`config.mk`:
```
export PLATFORM = ihp-sg13g2
export DESIGN_NAME = mem_access_ctrl
export DESIGN_NICKNAME = d
export VERILOG_FILES = /design/src/rtl/mem_ctrl_pkg.sv /design/src/rtl/mem_clear_sweep.sv /design/src/rtl/mem_access_ctrl.sv
export SDC_FILE = /design/constraint.sdc
export NUM_CORES = 1
export LEC_CHECK = 0
export BUFFER_PORTS_ARGS = -buffer_cell sg13g2_buf_2
export CELL_PAD_IN_SITES_DETAIL_PLACEMENT = 0
export CELL_PAD_IN_SITES_GLOBAL_PLACEMENT = 1
export CORE_MARGIN = 24
export CORE_UTILIZATION = 42
export CTS_CLUSTER_DIAMETER = 100
export DETAILED_ROUTE_END_ITERATION = 7
export GPL_TIMING_DRIVEN = 0
export MAX_ROUTING_LAYER = Metal4
export PLACE_DENSITY = 0.84
export SYNTH_ARGS = -nofsm -noshare
export SYNTH_HDL_FRONTEND = slang
export SYNTH_HIERARCHICAL = 1
export SYNTH_SLANG_ARGS = --single-unit
```
`constraint.sdc`:
```
create_clock -name clk -period 1.5 [get_ports clk]
set_input_delay 0.3 -clock clk [delete_from_list [all_inputs] [get_ports clk]]
set_output_delay 0.3 -clock clk [all_outputs]
set_load 0.01 [all_outputs]
```
`src/rtl/mem_ctrl_pkg.sv`:
```
// rtl/mem_ctrl_pkg.sv - shared types and constants for the data memory access controller
// Purpose: controller state encoding, request-kind constants and default bus widths.
// Ports: none (package).
package mem_ctrl_pkg;

  localparam int MEM_ADDR_W = 8;
  localparam int MEM_DATA_W = 8;

  // Value of Req_Write for each request kind
  localparam logic REQ_LOAD  = 1'b0;
  localparam logic REQ_STORE = 1'b1;

  typedef enum logic [2:0] {
    IDLE  = 3'd0,
    WR    = 3'd1,
    RD    = 3'd2,
    WAIT  = 3'd3,
    CLEAR = 3'd4
  } state_t;

endpackage

```
`src/rtl/mem_clear_sweep.sv`:
```
// rtl/mem_clear_sweep.sv - address generator that walks every location once for a memory clear
// Purpose: on start, asserts busy/wr_en for DEPTH cycles while addr steps 0..DEPTH-1.
// Ports:
//   clk, rst   clock and synchronous active-high reset
//   start      begin a sweep (ignored while busy)
//   addr       current sweep address
//   wr_en      write enable for the current address
//   busy       high for the whole sweep
//   last       high in the final sweep cycle
module mem_clear_sweep
  import mem_ctrl_pkg::*;
#(
  parameter int ADDR_W = MEM_ADDR_W,
  parameter int DEPTH  = 256
) (
  input  logic              clk,
  input  logic              rst,
  input  logic              start,
  output logic [ADDR_W-1:0] addr,
  output logic              wr_en,
  output logic              busy,
  output logic              last
);

  // One extra bit so DEPTH == 2**ADDR_W is representable without wrapping
  localparam int CNT_W = ADDR_W + 1;

  logic [CNT_W-1:0] cnt;

  assign last  = busy && (cnt == CNT_W'(DEPTH - 1));
  assign addr  = cnt[ADDR_W-1:0];
  assign wr_en = busy;

  always_ff @(posedge clk) begin
    if (rst) begin
      busy <= 1'b0;
      cnt  <= '0;
    end else if (busy) begin
      if (last) begin
        busy <= 1'b0;
        cnt  <= '0;
      end else begin
        cnt <= cnt + CNT_W'(1);
      end
    end else if (start) begin
      busy <= 1'b1;
      cnt  <= '0;
    end
  end

endmodule

```
`src/rtl/mem_access_ctrl.sv`:
```
// rtl/mem_access_ctrl.sv - initiator side of the data memory interface for the execute stage
// Purpose: accepts load/store requests over valid/ready, drives memory strobes, returns load
//          data after MEM_LATENCY cycles, and runs a hardware clear sweep of the memory.
// Ports:
//   clk, rst                               clock and synchronous active-high reset
//   Req_Valid/Req_Ready                    request handshake
//   Req_Write/Req_Address/Req_Data         request kind, address and store data
//   Resp_Valid/Resp_Data                   load response pulse and held load data
//   Clear_Start/Clear_Busy                 clear sweep control and status
//   Mem_Read/Mem_Write                     memory strobes (mutually exclusive)
//   Mem_Read_Address/Mem_Write_Address     memory addresses
//   Mem_Write_Data/Mem_Read_Data           memory write and read data
module mem_access_ctrl
  import mem_ctrl_pkg::*;
#(
  parameter int ADDR_W      = MEM_ADDR_W,
  parameter int DATA_W      = MEM_DATA_W,
  parameter int DEPTH       = 256,
  parameter int MEM_LATENCY = 1
) (
  input  logic              clk,
  input  logic              rst,
  input  logic              Req_Valid,
  output logic              Req_Ready,
  input  logic              Req_Write,
  input  logic [ADDR_W-1:0] Req_Address,
  input  logic [DATA_W-1:0] Req_Data,
  output logic              Resp_Valid,
  output logic [DATA_W-1:0] Resp_Data,
  input  logic              Clear_Start,
  output logic              Clear_Busy,
  output logic              Mem_Read,
  output logic              Mem_Write,
  output logic [ADDR_W-1:0] Mem_Read_Address,
  output logic [ADDR_W-1:0] Mem_Write_Address,
  output logic [DATA_W-1:0] Mem_Write_Data,
  input  logic [DATA_W-1:0] Mem_Read_Data
);

  localparam int LAT_W = (MEM_LATENCY > 1) ? $clog2(MEM_LATENCY) : 1;
  localparam logic [LAT_W-1:0] LAT_LAST = LAT_W'(MEM_LATENCY - 1);

  state_t            state;
  logic [LAT_W-1:0]  lat_cnt;
  logic              wr_q;
  logic [ADDR_W-1:0] wr_addr_q;
  logic [DATA_W-1:0] wr_data_q;

  logic              sweep_start;
  logic [ADDR_W-1:0] sweep_addr;
  logic              sweep_we;
  logic              sweep_busy;
  logic              sweep_last;

  // A pending clear wins over a request, so ready drops as soon as Clear_Start is seen
  assign Req_Ready   = (state == IDLE) && !rst && !Clear_Start;
  assign sweep_start = (state == IDLE) && Clear_Start;

  mem_clear_sweep #(
    .ADDR_W (ADDR_W),
    .DEPTH  (DEPTH)
  ) u_sweep (
    .clk   (clk),
    .rst   (rst),
    .start (sweep_start),
    .addr  (sweep_addr),
    .wr_en (sweep_we),
    .busy  (sweep_busy),
    .last  (sweep_last)
  );

  // Write port is shared: the sweep owns it while busy, otherwise the latched store does
  assign Clear_Busy        = sweep_busy;
  assign Mem_Write         = wr_q | sweep_we;
  assign Mem_Write_Address = sweep_busy ? sweep_addr : wr_addr_q;
  assign Mem_Write_Data    = sweep_busy ? '0 : wr_data_q;

  always_ff @(posedge clk) begin
    if (rst) begin
      state            <= IDLE;
      lat_cnt          <= '0;
      Resp_Valid       <= 1'b0;
      Resp_Data        <= '0;
      Mem_Read         <= 1'b0;
      Mem_Read_Address <= '0;
      wr_q             <= 1'b0;
      wr_addr_q        <= '0;
      wr_data_q        <= '0;
    end else begin
      // Strobes and the response are single-cycle pulses unless set below
      Resp_Valid <= 1'b0;
      Mem_Read   <= 1'b0;
      wr_q       <= 1'b0;
      case (state)
        IDLE: begin
          if (Clear_Start) begin
            state <= CLEAR;
          end else if (Req_Valid) begin
            if (Req_Write == REQ_STORE) begin
              state     <= WR;
              wr_q      <= 1'b1;
              wr_addr_q <= Req_Address;
              wr_data_q <= Req_Data;
            end else begin
              state            <= RD;
              Mem_Read         <= 1'b1;
              Mem_Read_Address <= Req_Address;
            end
          end
        end
        WR: state <= IDLE;
        RD: begin
          state   <= WAIT;
          lat_cnt <= '0;
        end
        WAIT: begin
          if (lat_cnt == LAT_LAST) begin
            Resp_Valid <= 1'b1;
            Resp_Data  <= Mem_Read_Data;
            state      <= IDLE;
          end else begin
            lat_cnt <= lat_cnt + LAT_W'(1);
          end
        end
        CLEAR: if (sweep_last) state <= IDLE;
        default: state <= IDLE;
      endcase
    end
  end

endmodule

```
======== Yosys cells after proc, flatten, opt, wreduce, memory -nomap -nowiden ========
Cells that the tools add are included.
word-level totals
  flip-flop bits (word level) ............. 49
  input port bits ......................... 29
  output and inout bits ................... 37
  logic and storage cells ................. 61
cells by class
  $add $sub $neg .......................... 2
  eq/ne operators ......................... 7
  mux-type cells .......................... 19
  bitwise logic cells ..................... 7
  reductions and logical operators ........ 15
operators by type and width
  operator                                                                number
  9-bit 2-to-1 mux                                                        3
  8-bit 2-to-1 mux                                                        2
  3-bit 2-to-1 mux                                                        4
  3-bit case mux with 4 select lines                                      1
  9-bit by 1-bit adder with 9-bit output (second input constant)          1
  9-bit by 8-bit equality test with 1-bit output (second input constant)  1
  4-bit AND reduction                                                     2
  1-bit 2-to-1 mux                                                        7
  3-bit by 2-bit equality test with 1-bit output (second input constant)  2
  1-bit NOT                                                               6
  1-bit logical AND                                                       4
  2-bit != test (second input constant)                                   2
  2-bit nonzero test                                                      2
  4-bit OR reduction                                                      1
  3-bit equality test (second input constant)                             1
  3-bit logical NOT                                                       1
  3-bit != test (second input constant)                                   1
  3-bit AND reduction                                                     1
  1-bit logical NOT                                                       2
  2-bit 2-to-1 mux                                                        1
  1-bit case mux with 2 select lines                                      1
  2-bit AND reduction                                                     1
  2-bit OR reduction                                                      1
  1-bit adder (second input constant)                                     1
  1-bit bitwise OR                                                        1

======== Logic depth before layout (Yosys ltp) ========
Gate-level depths: netlist (run 1).
  depth in word-level cells ............... 4
  mapped depth ............................ 7

======== Hierarchy ========
The synthesis (run 1) kept the hierarchy.
by module, submodules not included
  module           instances  cells an instance  area each (um2)  sequential area each (um2)
  mem_access_ctrl  1          186                3307.6           1861.6
  mem_clear_sweep  1          67                 1034.2           489.9

======== Worst setup path after synthesis (run 1) ========
Ideal clock, no wire load.
  kind .................................... register to output
  from .................................... register u_sweep.busy
  to ...................................... output Mem_Write_Address[1]
  data arrival time ....................... 0.862 ns
  slack ................................... 0.338 ns
  stages on the path, launching flop included .. 4
  path buffers ............................ 2
  cells stage by stage .................... dfrbpq_1 buf_1 buf_1 mux2_1
on the way
  word-level cells in the longest chain between the ends .. 1
ends and longest elaborated chain
  item                    line                   source
  from (decl)             mem_clear_sweep.sv:21  output logic busy,
  from (signal assigned)  mem_clear_sweep.sv:36  busy <= 1'b0;
  from (signal assigned)  mem_clear_sweep.sv:40  busy <= 1'b0;
  from (signal assigned)  mem_clear_sweep.sv:46  busy <= 1'b1;
  8-bit 2-to-1 mux        mem_access_ctrl.sv:75  assign Mem_Write_Address = sweep_busy ? sweep_addr : wr_addr_q;
  to (decl)               mem_access_ctrl.sv:35  output logic [ADDR_W-1:0] Mem_Write_Address,
Every way passes these cells.

======== Final worst setup path (run 1) ========
  from .................................... register state[2]
  to ...................................... register wr_addr_q[1]
on the way
  word-level cells in the longest chain between the ends .. 2
ends and longest elaborated chain
  item                           line                    source
  from (decl)                    mem_access_ctrl.sv:43   state_t state;
  from (signal assigned)         mem_access_ctrl.sv:80   state <= IDLE;
  from (signal assigned)         mem_access_ctrl.sv:97   state <= CLEAR;
  from (signal assigned)         mem_access_ctrl.sv:100  state <= WR;
  3-bit logical NOT              mem_access_ctrl.sv:94   case (state)
  4-bit AND reduction (no line)  n/a
  to (signal assigned)           mem_access_ctrl.sv:102  wr_addr_q <= Req_Address;
  to (decl)                      mem_access_ctrl.sv:46   logic [ADDR_W-1:0] wr_addr_q;
Every way passes these cells.
A chain may end at the register's enable or synchronous reset.

==> flow_summary.ini, run 1 <==
[clock_network]
cts_tree = done
h-tree-depth = 3
cts_buffer_depth = 2
cts_buffers = 9
cts_hold_buffers = 0
clk_pin_slew_worst_paths_ns = 0.05
cts_root_buffer = buf_4
clkLatencyLatePin_ns = 0.22
clock-sinks = 48

[worst_setup_path]
crit_chain = buf_8 > buf_1 > nor4_2 > buf_2 > and3_1 > buf_8 > buf_8 > buf_1 > nand2_1 > a21oi_1
path_buf_inv = 6
rr_startpoint = state[2]
end_kind = flop
startpoint_type = flop
crit_slowest_cell = dfrbpq_1
max_stage_delay_ns = 0.19
path_max_fanout = 8
crit_top_cell = buf_8
cp_top_family = buffers and inverters
worstSetupPathType = flop to flop
cp-startpoint = state[2]
cp.required_ns = 1.60
arrival_ns = 1.52

[pwr]
seqPwrFrac_pct = 67.7
p_int_w = 0.00224
p_sw_w = 0.000498
clkPwrFrac_pct = 17.7
p_comb_share_pct = 14.6
power.leakage_nw = 300
vdd_drop_max_mv = 2.45
p_sw_share_pct = 18.2
finalPower_w = 0.00274
powerDensity_mw_per_mm2 = 491

[floorplanning]
io_pins = 66
rows = 26
start_util_pct = 43.6
nWellTaps = 0
core_mm2 = 0.00995
die_h_um = 150
fp.dieW_um = 150
die_area_mm2 = 0.0224

[final_layout]
multi_input_comb_area_mm2 = 0.00169
ff_latch_area_mm2 = 0.00235
nNetsFinal = 423
final_layout_size_suffix_gt1_share_pct = 23.7
fin_area_mm2 = 0.00557
fillCellCount = 560
num_antenna_cells = 0
syn2layout_area_growth_pct = 28.4
post-route-util_pct = 56.0

[yosys]
yosys_warnings = 4
synthCells = 253
synthDistinctLibCells = 30
seq_area_frac_synth_pct = 54.2
syn_area_mm2 = 0.00434
synth_seq_cells = 48
avgSynthCellArea_um2 = 17.2

[timing]
tightest_slew_ns = 0.314
period_needed_ns = 1.43
finalSetupTns_ns = 0
post-route-period-util_pct = 95.3
drv_fanout = 0
hold_viol_final = 0
clock_skew_ns = 0.00285
fmax_mhz = 700
slew_headroom_pct = 87.5
maxSlewViolCount = 0
setup_violations = 0

[hold_path]
hp-class = input port to flop
worst_hold_startpoint = Req_Data[7]

[global_routing]
grt_first_pass_wirelength_um = 13000
overflow = 0
grt_usage_pct = 7.35
antenna_found_initial = 0
grt_pass1_vias = 2088
grt_max_degree = 9

[job]
drv_cap = 0

[drt]
ant_nets = 0
wl_um = 8570
avgViaCountPerCell = 4.95
dr.pass1.iters = 4
drt-initial-drc-count = 81
route.vias.total = 1942
wl_per_cell_um = 21.9
drc_errors = 0

[outcome]
status = complete, no violations

[placed_design]
io_buffers = 65
placed_area_mm2 = 0.00536
gp_congestion = 0.661
dp_hpwl_um = 6840
-- tightest hold or removal path, stage by stage --
cell and delay [ns]:
buf_2 0.06, nand2_2 0.03, a21oi_1 0.04
-- flip-flops by register name (all words and copies together) (netlist names) --
signal,cells
Mem_Read,1
Mem_Read_Address,8
Resp_Data,8
Resp_Valid,1
state,3
u_sweep/busy,1
u_sweep/cnt,9
wr_addr_q,8
wr_data_q,8
wr_q,1
-- placed cells by master, fill, tap and decap left out, drive strengths merged --
cell type and n:
dfrbpq 48, nand3 3, a221oi 1, tiehi 48
nor3 13, a21o 1, nor4 3, inv 9
nand3b 2, mux2 20, or2 2, a22oi 1
nand2 54, nand2b 3, xnor2 1, nand4 1
nor2b 20, and3 1, nor2 13, a21oi 28
o21ai 3, xor2 1, buf 116
-- synth_stat cells, drive strengths merged --
cell / count / area share, %
a22oi: 1 / 0.25
nor2: 13 / 2.2
nand2: 54 / 9.1
tiehi: 2 / 0.33
a21o: 1 / 0.29
nand2b: 3 / 0.63
o21ai: 3 / 0.63
nor3: 13 / 3.1
mux2: 20 / 8.4
xnor2: 1 / 0.33
nor2b: 20 / 4.3
dfrbpq: 48 / 54
nand3b: 2 / 0.59
buf: 23 / 5.3
and3: 1 / 0.29
or2: 2 / 0.42
nand3: 3 / 0.63
xor2: 1 / 0.33
inv: 9 / 1.1
a21oi: 28 / 5.9
nor4: 3 / 1.3
a221oi: 1 / 0.33
nand4: 1 / 0.25
-- power groups by stage --
| stage | Combinational (W) | Sequential (W) | Clock (W) |
|---|---|---|---|
| 2_1_floorplan | 0.000235 | 0.00188 | 0 |
| 3_3_place_gp | 0.000353 | 0.00188 | 0 |
| 3_5_place_dp | 0.000380 | 0.00188 | 0 |
| 4_1_cts | 0.000385 | 0.00185 | 0.000507 |
| 5_1_grt | 0.000438 | 0.00186 | 0.000554 |
| 6_report | 0.000399 | 0.00185 | 0.000485 |
-- metal layers --
layer / wire length [um] / vias to the layer above / global-route usage (%)
Metal4: 77 / 0 / 0
Metal3: 4140 / 16 / 9.02
Metal1: - / 1096 / -
Metal2: 4350 / 830 / 12.5
Metal5: 0 / - / -
-- metrics by stage --
stage | instances | hold slack (ns) | worst slack [ns]
finish | 392 | 0.239 | 0.0706
detailed placement | 377 | 0.272 | -0.0782
CTS | 386 | 0.231 | 0.00706
global route | 392 | 0.219 | -0.0158
floorplan | 299 | 0.256 | 0.338
global placement | 364 | 0.267 | 0.121
-- final cells by class --
| type | instances | area share (%) |
|---|---|---|
| sequential | 48 | 42.2 |
| multi-input combinational | 171 | 30.4 |
| timing repair buffer | 84 | 13.6 |
| tie | 48 | 6.25 |
| buffer | 23 | 4.30 |
| clock buffer | 9 | 2.34 |
| inverter | 9 | 0.879 |
-- timing repair --
action,4_1_cts,5_1_grt
resized for setup,5,4
setup buffers,0,6
pin swaps,0,1
endpoints found under the setup margin,11,29
-- worst paths after layout --
| check | end | slack, ns | cells after the start |
|---|---|---|---|
| setup / recovery | wr_addr_q[1] | 0.07 | 10 |
| setup reg to reg | wr_addr_q[1] | 0.07 | 10 |
| hold reg to reg | u_sweep/cnt[8] | 0.28 | 2 |
| hold / removal | wr_data_q[7] | 0.24 | 3 |
-- logic make-up (layout without fill, tap and decap cells) --
kind of cell,after synthesis,in the layout,share of synthesized area [%]
muxes,20,20,8.36
DFF,48,48,54.2
other,2,48,0.334
and+or+nand+nor,115,115,22.6
buffers and inverters,32,125,6.48
AOI/OAI and AO/OA,34,34,7.35
xor gates and xnor gates,2,2,0.669
(Power assumes the default switching activity.)
==> run 2: changes to the inputs <==
--- a/config.mk
+++ b/config.mk
@@ -12,7 +12,6 @@
 export CORE_UTILIZATION = 42
 export CTS_CLUSTER_DIAMETER = 100
 export DETAILED_ROUTE_END_ITERATION = 7
-export GPL_TIMING_DRIVEN = 0
 export MAX_ROUTING_LAYER = Metal4
 export PLACE_DENSITY = 0.84
 export SYNTH_ARGS = -nofsm -noshare
==> flow_summary.ini, run 2 (synthesis gave the netlist of run 1 again) <==
[placed_design]
placedCellCount = 361
gp_congestion = 0.664
dp_hpwl_um = 6620
placed_area_mm2 = 0.00518
io_buffers = 65

[timing]
drv_fanout = 0
holdWs_ns = 0.232
clock_skew_ns = 0.00572
setup_violations = 0
finalSetupTns_ns = 0
post-route-period-util_pct = 87.6
tightest_slew_ns = 0.323
maxSlewViolCount = 0
period_needed_ns = 1.31
hold_viol_final = 0
slew_headroom_pct = 87.1
fmax_mhz = 761
rsz0062_at_grt = false

[floorplanning]
die_area_mm2 = 0.0224
nWellTaps = 0
io_pins = 66
rows = 26
core_mm2 = 0.00995
die_h_um = 150
start_util_pct = 43.6
fp.dieW_um = 150

[clock_network]
h-tree-depth = 3
cts_hold_buffers = 0
cts_setup_buffers = 0
clkLatencyLatePin_ns = 0.23
cts_root_buffer = buf_4
clk_pin_slew_worst_paths_ns = 0.05
cts_resized = 0
cts_buffer_depth = 2
clock-sinks = 48
cts_tree = done
cts_buffers = 9

[final_layout]
nNetsFinal = 401
layout_commonest_cell = buf_2
fillCellCount = 585
final_layout_size_suffix_gt1_share_pct = 21.9
num_antenna_cells = 0
stdcell_count = 370
final_cell_mix = buf_2, nand2_1, dfrbpq_1, tiehi, a21oi_1
syn2layout_area_growth_pct = 22.3
largest_register_ffs = 9
fin_area_mm2 = 0.00531
top_register = u_sweep/cnt

[global_routing]
grt_first_pass_wirelength_um = 13000
grt_max_degree = 9
grt_pass1_vias = 2071
antenna_found_initial = 0
overflow = 0
grt_usage_pct = 7.42

[worst_setup_path]
worstSetupPathType = flop to output pin
end_kind = output pin
path_buf_inv = 2
crit_chain = buf_1 > mux2_1 > buf_2
arrival_ns = 1.01
cp_top_family = buffers and inverters
cp.required_ns = 1.20
crit_slowest_cell = dfrbpq_1
max_stage_delay_ns = 0.27
path_max_fanout = 8
startpoint_type = flop

[pwr]
power.leakage_nw = 309
vdd_drop_max_mv = 3.93
powerDensity_mw_per_mm2 = 505

[outcome]
status = complete, no violations

[drt]
avgViaCountPerCell = 4.97
drc_errors = 0
ant_nets = 0
dr.pass1.iters = 4
wl_per_cell_um = 22.0
route.vias.total = 1840
drt-initial-drc-count = 102
wl_um = 8160

[hold_path]
hp-class = input port to flop

[job]
drv_cap = 0
run 2: cell count changes in the layout (fill, tap and decap cells not counted), sizes merged:
cell / previous run / this run
buf: 116 / 94
run 2: tightest hold or removal path, cell delays in order:
cell	delay, ns
buf_2	0.06
nand2_2	0.03
a21oi_1	0.04
run 2: layout make-up:
| cell class | count | area (um^2) | share of cell area [%] |
|---|---|---|---|
| multi-input cells | 171 | 1690 | 31.9 |
| flip-flops and latches | 48 | 2350 | 44.3 |
| repair buffers | 85 | 737 | 13.9 |
| inverters | 9 | 49.0 | 0.922 |
| clock buffers | 9 | 131 | 2.46 |
| tie cells | 48 | 348 | 6.56 |
run 2: per-layer routing:
metal   track usage [%]  share of wire [%]  vias to the layer above  routed length [um]
Metal5                -                  0                        -                   0
Metal4                0                1.0                        0                  82
Metal3             8.75                 47                       18                3820
Metal2             13.1                 52                      773                4260
Metal1                -                  -                     1049                   -
run 2: power breakdown:
group	internal, W	switching, W
sequential	0.00182	0.0000379
combinational	0.000156	0.000177
clock	0.000221	0.000269
run 2: worst paths after layout:
path / from / end / slack (ns) / cells past startpoint
worst min-delay path: Req_Data[7] / wr_data_q[7] / 0.23 / 3
worst max register to register: state[1] / Mem_Read_Address[0] / 0.24 / 5
worst max-delay path: u_sweep/busy / Mem_Write_Address[0] / 0.19 / 3
worst min register to register: u_sweep/cnt[8] / u_sweep/cnt[8] / 0.29 / 2
run 2: metrics by stage:
| stage | total power, W | worst slack [ns] | utilization (%) |
|---|---|---|---|
| floorplan | 0.00211 | 0.338 | - |
| detailed placement | 0.00222 | 0.108 | 52.0 |
| global route | 0.00281 | 0.0776 | 53.4 |
| global placement | 0.00222 | 0.142 | 52.0 |
| CTS | 0.00271 | 0.151 | 53.4 |
| finish | 0.00268 | 0.187 | 53.4 |
==> run 3: changes to the inputs <==
--- a/config.mk
+++ b/config.mk
@@ -14,6 +14,7 @@
 export DETAILED_ROUTE_END_ITERATION = 7
 export MAX_ROUTING_LAYER = Metal4
 export PLACE_DENSITY = 0.84
+export RECOVER_POWER = 50
 export SYNTH_ARGS = -nofsm -noshare
 export SYNTH_HDL_FRONTEND = slang
 export SYNTH_HIERARCHICAL = 1
==> flow_summary.ini, run 3 (synthesis gave the netlist of run 1 again) <==
[global_routing]
grt_pass1_vias = 2071
grt_max_degree = 9
use_metal2_pct = 13.1
grt_first_pass_wirelength_um = 13000
grtUsagemetal4_pct = 0
antenna_found_initial = 0
top_usage_layer = Metal2
grt_util_metal3_pct = 8.75
grt_usage_pct = 7.42
overflow = 0

[pwr]
power.leakage_nw = 308
finalPower_w = 0.00268
vdd_drop_max_mv = 3.93
powerDensity_mw_per_mm2 = 509

[worst_setup_path]
rr_startpoint = u_sweep/cnt[3]
rr_endpoint = state[0]
startpoint_type = flop
path_max_fanout = 8
rrSetupSlack_ns = 0.21
worst-r2r-cell-count = 6
end_kind = output pin
worstSetupPathType = flop to output pin
arrival_ns = 1.00
cp.required_ns = 1.20

[clock_network]
clk_pin_slew_worst_paths_ns = 0.05
cts_tree = done
cts_buffers = 9
clock-sinks = 48
clkLatencyLatePin_ns = 0.23
cts_hold_buffers = 0
cts_setup_buffers = 0
cts_buffer_depth = 2
cts_root_buffer = buf_4
cts_resized = 0
h-tree-depth = 3

[floorplanning]
rows = 26
io_pins = 66
nWellTaps = 0
start_util_pct = 43.6
die_h_um = 150
fp.dieW_um = 150
core_mm2 = 0.00995
die_area_mm2 = 0.0224

[timing]
rsz0062_at_grt = false
setup_violations = 0
fmax_mhz = 770
slew_headroom_pct = 87.4
hold_viol_final = 0
tightest_slew_ns = 0.316
clock_skew_ns = 0.00585
drv_fanout = 0
post-route-period-util_pct = 86.5
period_needed_ns = 1.30
finalSetupTns_ns = 0
maxSlewViolCount = 0

[final_layout]
largest_register_ffs = 9
layout_commonest_cell = nand2_1
final_cell_mix = nand2_1, dfrbpq_1, tiehi
nNetsFinal = 401
syn2layout_area_growth_pct = 21.1
top_register = u_sweep/cnt
num_antenna_cells = 0
final_layout_size_suffix_gt1_share_pct = 15.9

[drt]
route.vias.total = 1847
avgViaCountPerCell = 4.99
wl_per_cell_um = 22.0
drt-initial-drc-count = 102
drc_errors = 0
ant_nets = 0
wl_um = 8130
dr.pass1.iters = 4

[outcome]
status = complete, no violations

[placed_design]
io_buffers = 65
dp_hpwl_um = 6620
gp_congestion = 0.664

[hold_path]
holdPathEnd = wr_data_q[7]
worst_hold_startpoint = Req_Data[7]
hp-class = input port to flop
min_path_cells = 3

[job]
drv_cap = 0
==> run 3: cell types whose count changed in the layout (fill, tap and decap cells not counted) <==
cell	delta
nor4_2	-1
buf_1	+20
buf_2	-20
nor2b_1	+1
nor2b_2	-1
nor4_1	+1
==> run 3: area by class of cell <==
class / count / area [um^2]
Fill cell: 595 / 4690
Inverter: 9 / 49.0
Timing Repair Buffer: 85 / 700
Clock buffer: 9 / 131
Tie cell: 48 / 348
Sequential cell: 48 / 2350
Multi-Input combinational cell: 171 / 1680
==> run 3: per-stage QoR <==
stage	instance area [um^2]	hold WS (ns)	worst slack (ns)	cells	utilization [%]
after floorplan	4680	0.256	0.338	299	-
after global placement	5180	0.270	0.142	361	52.0
after detailed placement	5180	0.281	0.108	361	52.0
after CTS	5310	0.222	0.151	370	53.4
after global routing	5260	0.213	0.0646	370	52.8
final	5260	0.231	0.202	370	52.8
==> run 3: worst max path at each step <==
stage                   startpoint                   end  slack, ns  cells past startpoint
floorplan             u_sweep/busy  Mem_Write_Address[1]       0.34                      3
global placement       Clear_Start   Mem_Read_Address[0]       0.14                      6
detailed placement     Clear_Start   Mem_Read_Address[0]       0.11                      6
CTS                   u_sweep/busy  Mem_Write_Address[0]       0.15                      3
global route        u_sweep/cnt[2]              state[0]       0.06                      6
finish                u_sweep/busy  Mem_Write_Address[0]       0.20                      3
==> run 3: metal layers <==
layer / vias up / routed length [um]
Metal1: 1050 / -
Metal2: 779 / 4240
Metal3: 18 / 3840
Metal4: 0 / 61
Metal5: - / 0
==> run 3: worst max-delay path: stages (launching register included) <==
cell and delay [ns]:
dfrbpq_1 0.26, buf_1 0.20, mux2_1 0.21, buf_2 0.09
==> run 3: report_power, final <==
part	internal, W	switching, W
clock network	0.000221	0.000270
registers	0.00182	0.0000377
logic	0.000150	0.000176
